[config.mk]
export PLATFORM = asap7
export DESIGN_NAME = if_stage_flat
export DESIGN_NICKNAME = d
export VERILOG_FILES = /design/src/rtl/if_stage_if.sv /design/src/rtl/if_stage.sv /design/src/flat_wrapper.sv
export SDC_FILE = /design/constraint.sdc
export NUM_CORES = 1
export LEC_CHECK = 0
export BUFFER_PORTS_ARGS = -buffer_cell BUFx2_ASAP7_75t_R
export CAP_MARGIN = 20
export CORE_MARGIN = 0.5
export CORE_UTILIZATION = 52
export CORNER = TC
export DETAILED_ROUTE_END_ITERATION = 8
export PLACE_DENSITY_LB_ADDON = 0.1
export SYNTH_ARGS = -nofsm -noshare
export SYNTH_HDL_FRONTEND = slang
export SYNTH_SLANG_ARGS = --single-unit
[constraint.sdc]
# times in ps, capacitances in fF
create_clock -name clk -period 275 [get_ports clk]
set_clock_uncertainty 10 [all_clocks]
set_input_delay 13.75 -clock clk [delete_from_list [all_inputs] [get_ports clk]]
set_output_delay 13.75 -clock clk [all_outputs]
set_load 0.5 [all_outputs]
[src/rtl/if_stage_if.sv]
// Fetch-stage bundle: decode-side control/instruction outputs and the
// instruction-memory req/ack port. master = fetch stage, slave = its environment.
interface if_stage_if;
  logic        pc_en;
  logic [1:0]  pc_sel;
  logic [7:0]  br_target;
  logic [7:0]  lr;
  logic        im_req;
  logic [7:0]  im_addr;
  logic        im_ack;
  logic [7:0]  im_data;
  logic        ins_valid;
  logic [15:0] ins_word;
  logic [7:0]  ins_pc;
  logic [7:0]  seq_pc;

  modport master (
    input  pc_en, pc_sel, br_target, lr, im_ack, im_data,
    output im_req, im_addr, ins_valid, ins_word, ins_pc, seq_pc
  );

  modport slave (
    output pc_en, pc_sel, br_target, lr, im_ack, im_data,
    input  im_req, im_addr, ins_valid, ins_word, ins_pc, seq_pc
  );
endinterface

[src/rtl/if_stage.sv]
// Instruction fetch: walks the PC, pulls one or two bytes per instruction
// from instruction memory and holds the assembled word until decode takes it.
module if_stage #(
    parameter logic [7:0] RESET_PC = 8'h00
) (
    input logic        clk,
    input logic        rst,
    if_stage_if.master bus
);

    typedef enum logic [1:0] {FETCH_OP, FETCH_IMM, HOLD} state_t;

    state_t     state, state_nxt;
    logic [7:0] pc, pc_nxt;
    logic       redir, two_byte;
    logic       ld_op, ld_imm, set_vld, clr_vld;

    assign redir    = (bus.pc_sel == 2'b01) || (bus.pc_sel == 2'b10);
    assign two_byte = bus.im_data[7:4] inside {4'h9, 4'ha, 4'hb, 4'hf};

    // Request is gated by reset so it drops the moment reset asserts.
    assign bus.im_req  = rst && (state != HOLD);
    assign bus.im_addr = pc;

    always_comb begin
        state_nxt = state;
        pc_nxt    = pc;
        ld_op     = 1'b0;
        ld_imm    = 1'b0;
        set_vld   = 1'b0;
        clr_vld   = 1'b0;
        if (redir) begin
            pc_nxt    = bus.pc_sel[0] ? bus.br_target : bus.lr;
            state_nxt = FETCH_OP;
            clr_vld   = 1'b1;
        end else begin
            case (state)
                FETCH_OP: if (bus.im_ack) begin
                    pc_nxt    = pc + 8'd1;
                    ld_op     = 1'b1;
                    set_vld   = !two_byte;
                    state_nxt = two_byte ? FETCH_IMM : HOLD;
                end
                FETCH_IMM: if (bus.im_ack) begin
                    pc_nxt    = pc + 8'd1;
                    ld_imm    = 1'b1;
                    set_vld   = 1'b1;
                    state_nxt = HOLD;
                end
                HOLD: if (bus.pc_en) begin
                    clr_vld   = 1'b1;
                    state_nxt = FETCH_OP;
                end
                default: state_nxt = FETCH_OP;
            endcase
        end
    end

    always_ff @(negedge clk or negedge rst) begin
        if (!rst) begin
            state         <= FETCH_OP;
            pc            <= RESET_PC;
            bus.ins_valid <= 1'b0;
            bus.ins_word  <= 16'h0000;
            bus.ins_pc    <= 8'h00;
            bus.seq_pc    <= 8'h00;
        end else begin
            state <= state_nxt;
            pc    <= pc_nxt;
            // seq_pc tracks the advancing PC; it is only observed once the word is valid.
            if (ld_op) begin
                bus.ins_word <= {8'h00, bus.im_data};
                bus.ins_pc   <= pc;
                bus.seq_pc   <= pc_nxt;
            end
            if (ld_imm) begin
                bus.ins_word[15:8] <= bus.im_data;
                bus.seq_pc         <= pc_nxt;
            end
            if (set_vld)      bus.ins_valid <= 1'b1;
            else if (clr_vld) bus.ins_valid <= 1'b0;
        end
    end

endmodule
[src/flat_wrapper.sv]
// flat-port wrapper written by rule: the top's interface ports become plain ports
module if_stage_flat 
#(
    parameter logic [7:0] RESET_PC = 8'h00
)
  (clk, rst, bus_pc_en, bus_pc_sel, bus_br_target, bus_lr, bus_im_ack, bus_im_data, bus_im_req, bus_im_addr, bus_ins_valid, bus_ins_word, bus_ins_pc, bus_seq_pc);
  if_stage_if bus_i ();
  input logic clk;
  input logic rst;
  input wire logic [$bits(bus_i.pc_en)-1:0] bus_pc_en;
  input wire logic [$bits(bus_i.pc_sel)-1:0] bus_pc_sel;
  input wire logic [$bits(bus_i.br_target)-1:0] bus_br_target;
  input wire logic [$bits(bus_i.lr)-1:0] bus_lr;
  input wire logic [$bits(bus_i.im_ack)-1:0] bus_im_ack;
  input wire logic [$bits(bus_i.im_data)-1:0] bus_im_data;
  output wire logic [$bits(bus_i.im_req)-1:0] bus_im_req;
  output wire logic [$bits(bus_i.im_addr)-1:0] bus_im_addr;
  output wire logic [$bits(bus_i.ins_valid)-1:0] bus_ins_valid;
  output wire logic [$bits(bus_i.ins_word)-1:0] bus_ins_word;
  output wire logic [$bits(bus_i.ins_pc)-1:0] bus_ins_pc;
  output wire logic [$bits(bus_i.seq_pc)-1:0] bus_seq_pc;
  assign bus_i.pc_en = bus_pc_en;
  assign bus_i.pc_sel = bus_pc_sel;
  assign bus_i.br_target = bus_br_target;
  assign bus_i.lr = bus_lr;
  assign bus_i.im_ack = bus_im_ack;
  assign bus_i.im_data = bus_im_data;
  assign bus_im_req = bus_i.im_req;
  assign bus_im_addr = bus_i.im_addr;
  assign bus_ins_valid = bus_i.ins_valid;
  assign bus_ins_word = bus_i.ins_word;
  assign bus_ins_pc = bus_i.ins_pc;
  assign bus_seq_pc = bus_i.seq_pc;
  if_stage #(.RESET_PC(RESET_PC)) u_core (.clk(clk), .rst(rst), .bus(bus_i));
endmodule
==> metrics, run 1 <==
gpl congestion=0.527; core footprint=57.6 um^2; Crit Path Category=reg -> out; Startpoint Class=register; TritonCTS clock tree=built; Fin. Hold Viols=0; RSZ-0062 raised after global routing=yes; max-cap violations=0; DRT antenna net count=0; R2R cell count=7; register area share after synthesis=53.5%; HPWL after DPL=470 um; R2R Path End=u_core.bus.im_addr[6]; clk sinks=43; Critical Path Fanout Max=2; area grow syn2layout=56.0%; Avg Vias per Cell=5.76; CP Data Required Time=251 ps; root buf cell=BUFx2; # setup viols final=43; share of layout cells above drive strength 1=43.3%; worst min path class=reg -> reg; Max Root-Sink Buffers=2; nets=461; Die W=8.66 um; Reg clk slew, reported paths=17 ps; Worst path max stage delay=61 ps; Synth Area per Inst=0.142 um^2; Pins Over Slew Limit=0; die height=8.66 um; cells after synthesis=215; gr usage total=11.8%; Row Count=28; WL per Instance=1.43 um; PwrDens=14,100 nW/um^2; register-to-register path setup slack=-5 ps; Post-Place Worst Slack=-64.5 ps; Yosys cell types=25; final setup TNS=-2125 ps; Seq cells post-synth=43; Worst Max-Slew Pin Slew=82.1 ps; Leak=35.9 nW; crit-path cells=INVx1, OA21x2, BUFx3; GRT overflow=0; CP endpoint kind=primary output; I/O Buffers=71; CP arrival=327 ps; TritonCTS Buffers=5; placed cell areas=41.5 um^2; number of global-route vias before repair=2,860; Clock Latency Late Sink=73 ps; yosys warns=1; drc violations=0; n_diodes=0; VDD IR max=3610 uV; largest net degree at the start of global routing=45; sum of routed wire length over all layers=696 um; I/O pins=72; Final Worst Setup Slack=-75.4 ps; die area=74.9 um^2; Syn Std Cell Area=30.5 um^2; R2R Path Start=u_core.bus.im_addr[5]; Critical Path Sink=bus_im_req; slowest stage cell, crit path=DFFASRHQNx1; final instance area=47.6 um^2; H-tree Lvls=2; via count=2,813; status=finished, violations left; drt pass-1 iters=4; Worst Setup SP=u_core.state[0]; Slew Limit Headroom=74.3%; Starting Density=53.0%; first-pass GRT wire length=1140 um; Iter 0 DRT Violations=54; violated checks=setup timing
## how the worst min path moves through the flow
stage	end	cells past startpoint	slack [ps]	startpoint
2_1_floorplan	bus_im_req	1	30	rst
3_3_place_gp	u_core.bus.ins_word[10]	2	60	u_core.bus.ins_word[10]
3_5_place_dp	u_core.bus.ins_word[14]	2	60	u_core.bus.ins_word[14]
4_1_cts	u_core.bus.ins_pc[6]	2	60	u_core.bus.im_addr[6]
5_1_grt	u_core.bus.ins_word[10]	2	63	u_core.bus.ins_word[10]
6_report	u_core.bus.ins_word[10]	2	60	u_core.bus.ins_word[10]
## power breakdown
part / internal [mW] / leakage (nW) / switching, mW / total, mW
Clock: 0.0505 / 1.67 / 0.116 / 0.167
Sequential: 0.207 / 7.40 / 0.0141 / 0.221
Combinational: 0.177 / 26.8 / 0.104 / 0.281
## cell usage after synthesis
library cell | n | area share (%)
DFFASRHQNx1 | 43 | 53
NAND2x1 | 2 | 0.57
INVx1 | 49 | 7.0
XNOR2x2 | 4 | 2.1
AND3x1 | 10 | 2.9
BUFx3 | 1 | 0.29
OA211x2 | 2 | 0.77
OR3x1 | 7 | 2.0
NAND3x1 | 1 | 0.53
OR4x1 | 1 | 0.33
MAJx2 | 1 | 0.43
OR5x1 | 1 | 0.38
AND2x2 | 11 | 3.2
AO32x1 | 2 | 0.77
OR3x2 | 1 | 0.33
XNOR2x1 | 1 | 0.57
AO21x1 | 37 | 11
BUFx2 | 7 | 1.7
NOR2x1 | 1 | 0.29
AO221x1 | 2 | 0.96
OAI21x1 | 3 | 1.1
NAND2x2 | 1 | 0.48
AO22x1 | 4 | 1.7
OA21x2 | 22 | 7.4
TIEHIx1 | 1 | 0.14
## flip-flops by register name, summed over array words and instances, names as in the netlist
signal and count:
u_core.bus.ins_word 16, u_core.bus.im_addr 8, u_core.bus.ins_pc 8, u_core.bus.seq_pc 8, u_core.state 2, u_core.bus.ins_valid 1
## critical path: cells and delay by family (launching register included)
family	cells	cell delay, ps
DFF	1	61
buffers and inverters	2	33
AOI/OAI and AO/OA	1	24
## cell type report
cell class / count / area (um^2)
Inverter: 48 / 2.16
Sequential cell: 43 / 16.3
Tie cell: 43 / 1.88
Multi-Input combinational cell: 114 / 11.6
Tap cell: 56 / 1.63
Timing Repair Buffer: 133 / 11.6
Clock buffer: 5 / 0.365
Clock inverter: 46 / 2.10
Fill cell: 317 / 9.99
## placed cells by master, fill, tap and decap left out, types with 2 or more instances in the layout
cell type / instances
BUFx3: 98
INVx1: 88
DFFASRHQNx1: 43
TIEHIx1: 43
AO21x1: 37
BUFx2: 34
OA21x2: 22
AND3x1: 10
AND2x2: 9
OR3x1: 7
BUFx6f: 6
XNOR2x2: 4
AO22x1: 4
INVx2: 4
OAI21x1: 3
AND2x4: 2
NAND2x2: 2
AO221x1: 2
OA211x2: 2
AO32x1: 2
## stage by stage
| step | hold WS (ps) | utilization [%] | std cells | total power, mW |
|---|---|---|---|---|
| after floorplan | 30.1 | - | 257 | 0.391 |
| after global placement | 59.8 | 72.1 | 404 | 0.472 |
| after detailed placement | 59.9 | 72.1 | 404 | 0.475 |
| after CTS | 60.4 | 80.6 | 475 | 0.648 |
| after global routing | 62.5 | 82.6 | 488 | 0.697 |
| final | 60.2 | 82.6 | 488 | 0.669 |
## per-layer routing
metal | wire length [um] | vias to the layer above | GRT usage (%)
M7 | 0 | - | 0
M6 | 0 | 0 | 0
M3 | 343 | 226 | 23.7
M1 | - | 1084 | -
M4 | 82 | 55 | 4.64
M5 | 33 | 0 | 6.16
M2 | 236 | 1448 | 23.8
## cell families (layout without fill, tap and decap cells)
family                   Yosys count  in the layout  share of synthesized area [%]
AO/OA/AOI/OAI                     72             72                           23.3
buffers and inverters             57            232                           8.99
flip-flops                        43             43                           53.5
AND/OR/NAND/NOR                   36             36                           11.0
XOR/XNOR                           5              5                           2.68
adder cells (fa/ha/maj)            1              1                          0.430
other                              1             43                          0.143
## what timing repair did
| item | 4_1_cts | 5_1_grt |
|---|---|---|
| setup buffers | 21 | 13 |
| resized for setup | 45 | 1 |
| hold buffers | 0 | 0 |
| pin swaps | 0 | 2 |
| endpoints found under the setup margin | 42 | 42 |
Power figures use the tool's default switching activity.
==> inputs of run 2 (changes only) <==
--- a/config.mk
+++ b/config.mk
@@ -7,7 +7,6 @@
 export LEC_CHECK = 0
 export BUFFER_PORTS_ARGS = -buffer_cell BUFx2_ASAP7_75t_R
 export CAP_MARGIN = 20
-export CORE_MARGIN = 0.5
 export CORE_UTILIZATION = 52
 export CORNER = TC
 export DETAILED_ROUTE_END_ITERATION = 8
==> constraint.sdc (replaced) <==
# times in ps, capacitances in fF
create_clock -name clk -period 275 [get_ports clk]
set_clock_uncertainty 10 [all_clocks]
set_input_delay 13.75 -clock clk [delete_from_list [all_inputs] [get_ports clk]]
set_output_delay 13.75 -clock clk [all_outputs]
set_load 1 [all_outputs]
==> metrics, run 2 (synthesis gave the netlist of run 1 again) <==
TritonCTS Buffers=5 (unchanged); die area=93.2 um^2 (+24%); Worst Max-Slew Pin Slew=68.6 ps (-13.5 ps); I/O pins=72 (unchanged); root buf cell=BUFx2; max-cap violations=0 (unchanged); GRT overflow=0 (unchanged); gr usage total=10.2% (-1.7 points); Reg clk slew, reported paths=18 ps (about the same); Row Count=28 (unchanged); largest net degree at the start of global routing=21 (-53%); most flop-heavy register=u_core.bus.ins_word; final instance area=48.8 um^2 (+2.5%); share of layout cells above drive strength 1=44.2% (+0.96 points); Total Power=0.726 mW (+8.5%); via count=2,911 (+3.5%); core footprint=57.6 um^2 (unchanged); post-route insts no fill=499 (+2.3%); DRT antenna net count=0 (unchanged); violated checks=setup timing; sum of routed wire length over all layers=772 um (+11%); R2R Path Start=u_core.bus.im_addr[4]; Hold WS=60.6 ps (+0.446 ps); area grow syn2layout=60.0%; sw frac=34.6% (-0.47 points); min-delay src=u_core.bus.ins_word[9]; Fin. Hold Viols=0 (unchanged); worst min path class=reg -> reg; sequential power share=30.3% (-2.8 points); max FFs per register=16 (unchanged); Avg Vias per Cell=5.83 (+1.2%); n_diodes=0 (unchanged); CP Data Required Time=251 ps (about the same); Placed Cells=407 (+0.74%); Combinational Power Share=42.3% (+0.3 points); Worst Setup SP=u_core.state[0]; wire length on M4=106 um (+29%); Max Root-Sink Buffers=2 (unchanged); Die W=9.66 um (+12%); Finished Core Util=84.8% (+2.1 points); Startpoint Class=register; nets=472 (+2.4%); placed cell areas=41.8 um^2 (+0.63%); Slew Limit Headroom=78.6% (+4.2 points); first-pass GRT wire length=1180 um (+3.6%); Leak=37.7 nW (+5.1%); M3 WL post-DR=381 um (+11%); drt pass-1 iters=4 (unchanged); filler cell count=272 (-14%); VDD IR max=4200 uV (+16%); I/O Buffers=71 (unchanged); Clock Power Share=27.3% (+2.4 points); drc violations=0 (unchanged); WL per Instance=1.55 um (+8.5%); RSZ-0062 raised after global routing=yes; Crit Path Category=reg -> out; clk sinks=43 (unchanged); Net Sw Power=0.251 mW (+7.1%); H-tree Lvls=2 (unchanged); final setup TNS=-2198 ps (-72.7 ps); number of global-route vias before repair=2,796 (-2.2%); commonest cells after routing, fill and taps aside=BUFx3 (109), INVx1 (90), DFFASRHQNx1 (43), TIEHIx1 (43), AO21x1 (37); CP endpoint kind=primary output; Starting Density=53.0% (unchanged); Pins Over Slew Limit=0 (unchanged); CP arrival=330 ps (+4 ps); die height=9.66 um (+12%); Clock Latency Late Sink=73 ps (about the same); Final Worst Setup Slack=-79.2 ps (-3.80 ps); Post-Place Worst Slack=-65.5 ps (-1.05 ps); Iter 0 DRT Violations=49 (-9.3%); HPWL after DPL=516 um (+9.8%); PwrDens=14,900 nW/um^2 (+5.8%); hold-fix buffer count after cts=0 (unchanged); gpl congestion=0.538 (+2.2%); status=finished, violations left; # setup viols final=42 (-2.3%); commonest non-fill, non-tap cell in the layout=BUFx3; cell internal pwr=0.475 mW (+9.3%); Critical Path Fanout Max=2 (unchanged); TritonCTS clock tree=built; wire length on M2=240 um (+1.7%)
==> run 2: changes by cell type in the layout (fill, tap and decap cells not counted) <==
| cell | delta |
|---|---|
| INVx2 | -3 |
| INVx1 | +2 |
| BUFx10 | +2 |
| INVx3 | -1 |
| BUFx3 | +11 |
==> run 2: metal layers <==
layer / up-vias / track usage (%) / share of wire, %
M6: 0 / 0 / 0
M1: 1107 / - / -
M2: 1507 / 19.8 / 31
M4: 56 / 5.62 / 14
M3: 241 / 20.1 / 49
M5: 0 / 4.68 / 5.7
M7: - / 0 / 0
==> run 2: timing repair <==
action,4_1_cts,5_1_grt
setup buffers,28,18
setup endpoints to repair,42,43
pin swaps,0,2
gates cloned,0,0
gates resized for setup,43,0
==> run 2: critical path, cell delays in order, from the launching register on <==
cell	delay (ps)
DFFASRHQNx1	61
INVx1	17
OA21x2	24
BUFx3	17
==> run 2: area by class of cell <==
cell class | count | area [um^2] | share of cell area [%]
clock inverters | 44 | 1.98 | 4.06
clock buffers | 7 | 0.773 | 1.58
multi-input cells | 114 | 11.6 | 23.7
inverters | 48 | 2.11 | 4.33
tie cells | 43 | 1.88 | 3.86
repair buffers | 144 | 12.5 | 25.7
well taps | 56 | 1.63 | 3.35
flip-flops and latches | 43 | 16.3 | 33.4
==> run 2: power groups by stage <==
stage	registers [mW]	clock network (mW)	logic, mW
after floorplan	0.225	0.0363	0.137
after global placement	0.223	0.0363	0.225
after detailed placement	0.224	0.0363	0.227
after CTS	0.220	0.195	0.288
after global routing	0.222	0.211	0.321
final	0.220	0.199	0.307
==> run 2: final timing paths <==
check,end,cells past startpoint,slack (ps)
max,bus_im_req,3,-79
min in group asynchronous,u_core.bus.ins_pc[3],1,68
min,u_core.bus.ins_word[9],2,61
min reg2reg,u_core.bus.ins_word[9],2,61
max in group asynchronous,u_core.bus.seq_pc[3],2,115
max reg2reg,u_core.bus.im_addr[6],7,5
==> inputs of run 3 (changes only) <==
--- a/config.mk
+++ b/config.mk
@@ -7,7 +7,7 @@
 export LEC_CHECK = 0
 export BUFFER_PORTS_ARGS = -buffer_cell BUFx2_ASAP7_75t_R
 export CAP_MARGIN = 20
-export CORE_UTILIZATION = 52
+export CORE_UTILIZATION = 56
 export CORNER = TC
 export DETAILED_ROUTE_END_ITERATION = 8
 export PLACE_DENSITY_LB_ADDON = 0.1
==> constraint.sdc (replaced) <==
# times in ps, capacitances in fF
create_clock -name clk -period 416 [get_ports clk]
set_clock_uncertainty 10 [all_clocks]
set_input_delay 20.8 -clock clk [delete_from_list [all_inputs] [get_ports clk]]
set_output_delay 20.8 -clock clk [all_outputs]
set_load 1 [all_outputs]
==> metrics, run 3 (synthesis gave the netlist of run 1 again) <==
sum of routed wire length over all layers=698 um (-9.6%); Leak=31.0 nW (-18%); n_diodes=0 (unchanged); Iter 0 DRT Violations=50 (+2.0%); PwrDens=9660 nW/um^2 (-35%); largest net degree at the start of global routing=24 (+14%); Pins Over Slew Limit=0 (unchanged); status=finished, violations left; wire length on M2=224 um (-6.7%); Row Count=27 (-3.6%); violated checks=setup timing; Finished Core Util=82.7% (-2.0 points); # setup viols final=1 (-98%); Avg Vias per Cell=5.89 (+0.96%); I/O Buffers=71 (unchanged); Crit Path Category=reg -> out; Hold WS=59.7 ps (-0.858 ps); crit-path cells=INVx1, OA21x2, BUFx3; placed cell areas=40.1 um^2 (-4.1%); gpl congestion=0.508 (-5.7%); drt pass-1 iters=4 (unchanged); HPWL after DPL=501 um (-2.9%); Critical Path Fanout Max=2 (unchanged); routing usage on M4=5.72% (+0.099 points); Final Worst Setup Slack=-13.0 ps (+66.2 ps); root buf cell=BUFx2; clk sinks=43 (unchanged); WL per Instance=1.54 um (-0.40%); gr usage total=9.89% (-0.28 points); max-cap violations=0 (unchanged); number of global-route vias before repair=2,651 (-5.2%); most flop-heavy register=u_core.bus.ins_word; TritonCTS Buffers=5 (unchanged); final instance area=44.3 um^2 (-9.2%); gr busiest metal=M3; I/O pins=72 (unchanged); max FFs per register=16 (unchanged); M3 WL post-DR=330 um (-13%); drc violations=0 (unchanged); Worst path max stage delay=61 ps (about the same); die area=87.9 um^2 (-5.7%); Starting Density=56.9% (+4.0 points); H-tree Lvls=2 (unchanged); commonest cells after routing, fill and taps aside=INVx1 (87), BUFx2 (70), DFFASRHQNx1 (43), TIEHIx1 (43), AO21x1 (37); Die W=9.38 um (-2.9%); Max Root-Sink Buffers=2 (unchanged); RSZ-0062 raised after global routing=yes; worst min path class=reg -> reg; GRT overflow=0 (unchanged); commonest non-fill, non-tap cell in the layout=INVx1; VDD IR max=2520 uV (-40%); slowest stage cell, crit path=DFFASRHQNx1; Fin. Hold Viols=0 (unchanged); CP endpoint kind=primary output; core footprint=53.5 um^2 (-7.0%); area grow syn2layout=45.3%; via count=2,668 (-8.3%); Slew Limit Headroom=68.3% (-10 points); GRT M2 Usage=19.0% (-0.78 points); nets=429 (-9.1%); Worst Max-Slew Pin Slew=101 ps (+32.8 ps); wire length on M4=104 um (-1.9%); GR Util M3=19.0% (-1.0 points); first-pass GRT wire length=1100 um (-6.8%); Reg clk slew, reported paths=15 ps (-3 ps); CP arrival=398 ps (+68 ps); die height=9.38 um (-2.9%); TritonCTS clock tree=built; share of layout cells above drive strength 1=38.6% (-5.6 points); CP Data Required Time=385 ps (+134 ps); DRT antenna net count=0 (unchanged); Clock Latency Late Sink=72 ps (about the same); Startpoint Class=register
## run 3: changes by cell type in the layout (fill, tap and decap cells not counted), sizes merged
cell  change
BUF      -44
## run 3: final timing paths
path,start,end,slack [ps],depth (start not counted)
min in group asynchronous,rst,u_core.bus.ins_word[14],158,1
hold / removal,u_core.bus.ins_word[13],u_core.bus.ins_word[13],60,2
hold reg to reg,u_core.bus.ins_word[13],u_core.bus.ins_word[13],60,2
setup reg to reg,u_core.bus.im_addr[4],u_core.bus.im_addr[6],146,6
max in group asynchronous,rst,u_core.bus.seq_pc[3],158,2
setup / recovery,u_core.state[0],bus_im_req,-13,3
## run 3: metrics by stage
step                      setup WS (ps)  std cells  power [mW]  TNS [ps]
final                             -13.0        453       0.428     -13.0
after detailed placement          -3.14        388       0.312     -3.14
after CTS                         -12.3        445       0.420     -12.3
after global placement           -0.942        388       0.311    -0.942
after floorplan                    10.5        257       0.262         0
after global routing              -23.2        453       0.448     -43.2
## run 3: what timing repair did
action                                  4_1_cts  5_1_grt
endpoints found under the setup margin        8        9
resized for setup                             4        7
hold buffers                                  0        0
setup buffers                                 8        8
## run 3: final cells by class
type	instances	area, um^2
Clock buffer	6	0.802
Clock inverter	44	1.92
Fill cell	256	9.24
Inverter	48	2.17
Multi-Input combinational cell	114	11.4
Sequential cell	43	16.3
Tap cell	54	1.57
Tie cell	43	1.88
Timing Repair Buffer	101	8.24
## run 3: power by group
group	internal (mW)	switching, mW
sequential	0.137	0.00921
combinational	0.0860	0.0675
clock	0.0543	0.0738
## run 3: critical path: cells and delay by family (launching register included)
| kind | cells | cell delay, ps |
|---|---|---|
| flip-flops | 1 | 61 |
| buffers and inverters | 2 | 34 |
| AO/OA/AOI/OAI | 1 | 23 |
## run 3: metal layers
metal  up-vias  share of wire [%]
M6           0                  0
M5           0                5.4
M4          54                 15
M2        1367                 32
M1        1020                  -
M7           -                  0
M3         227                 47
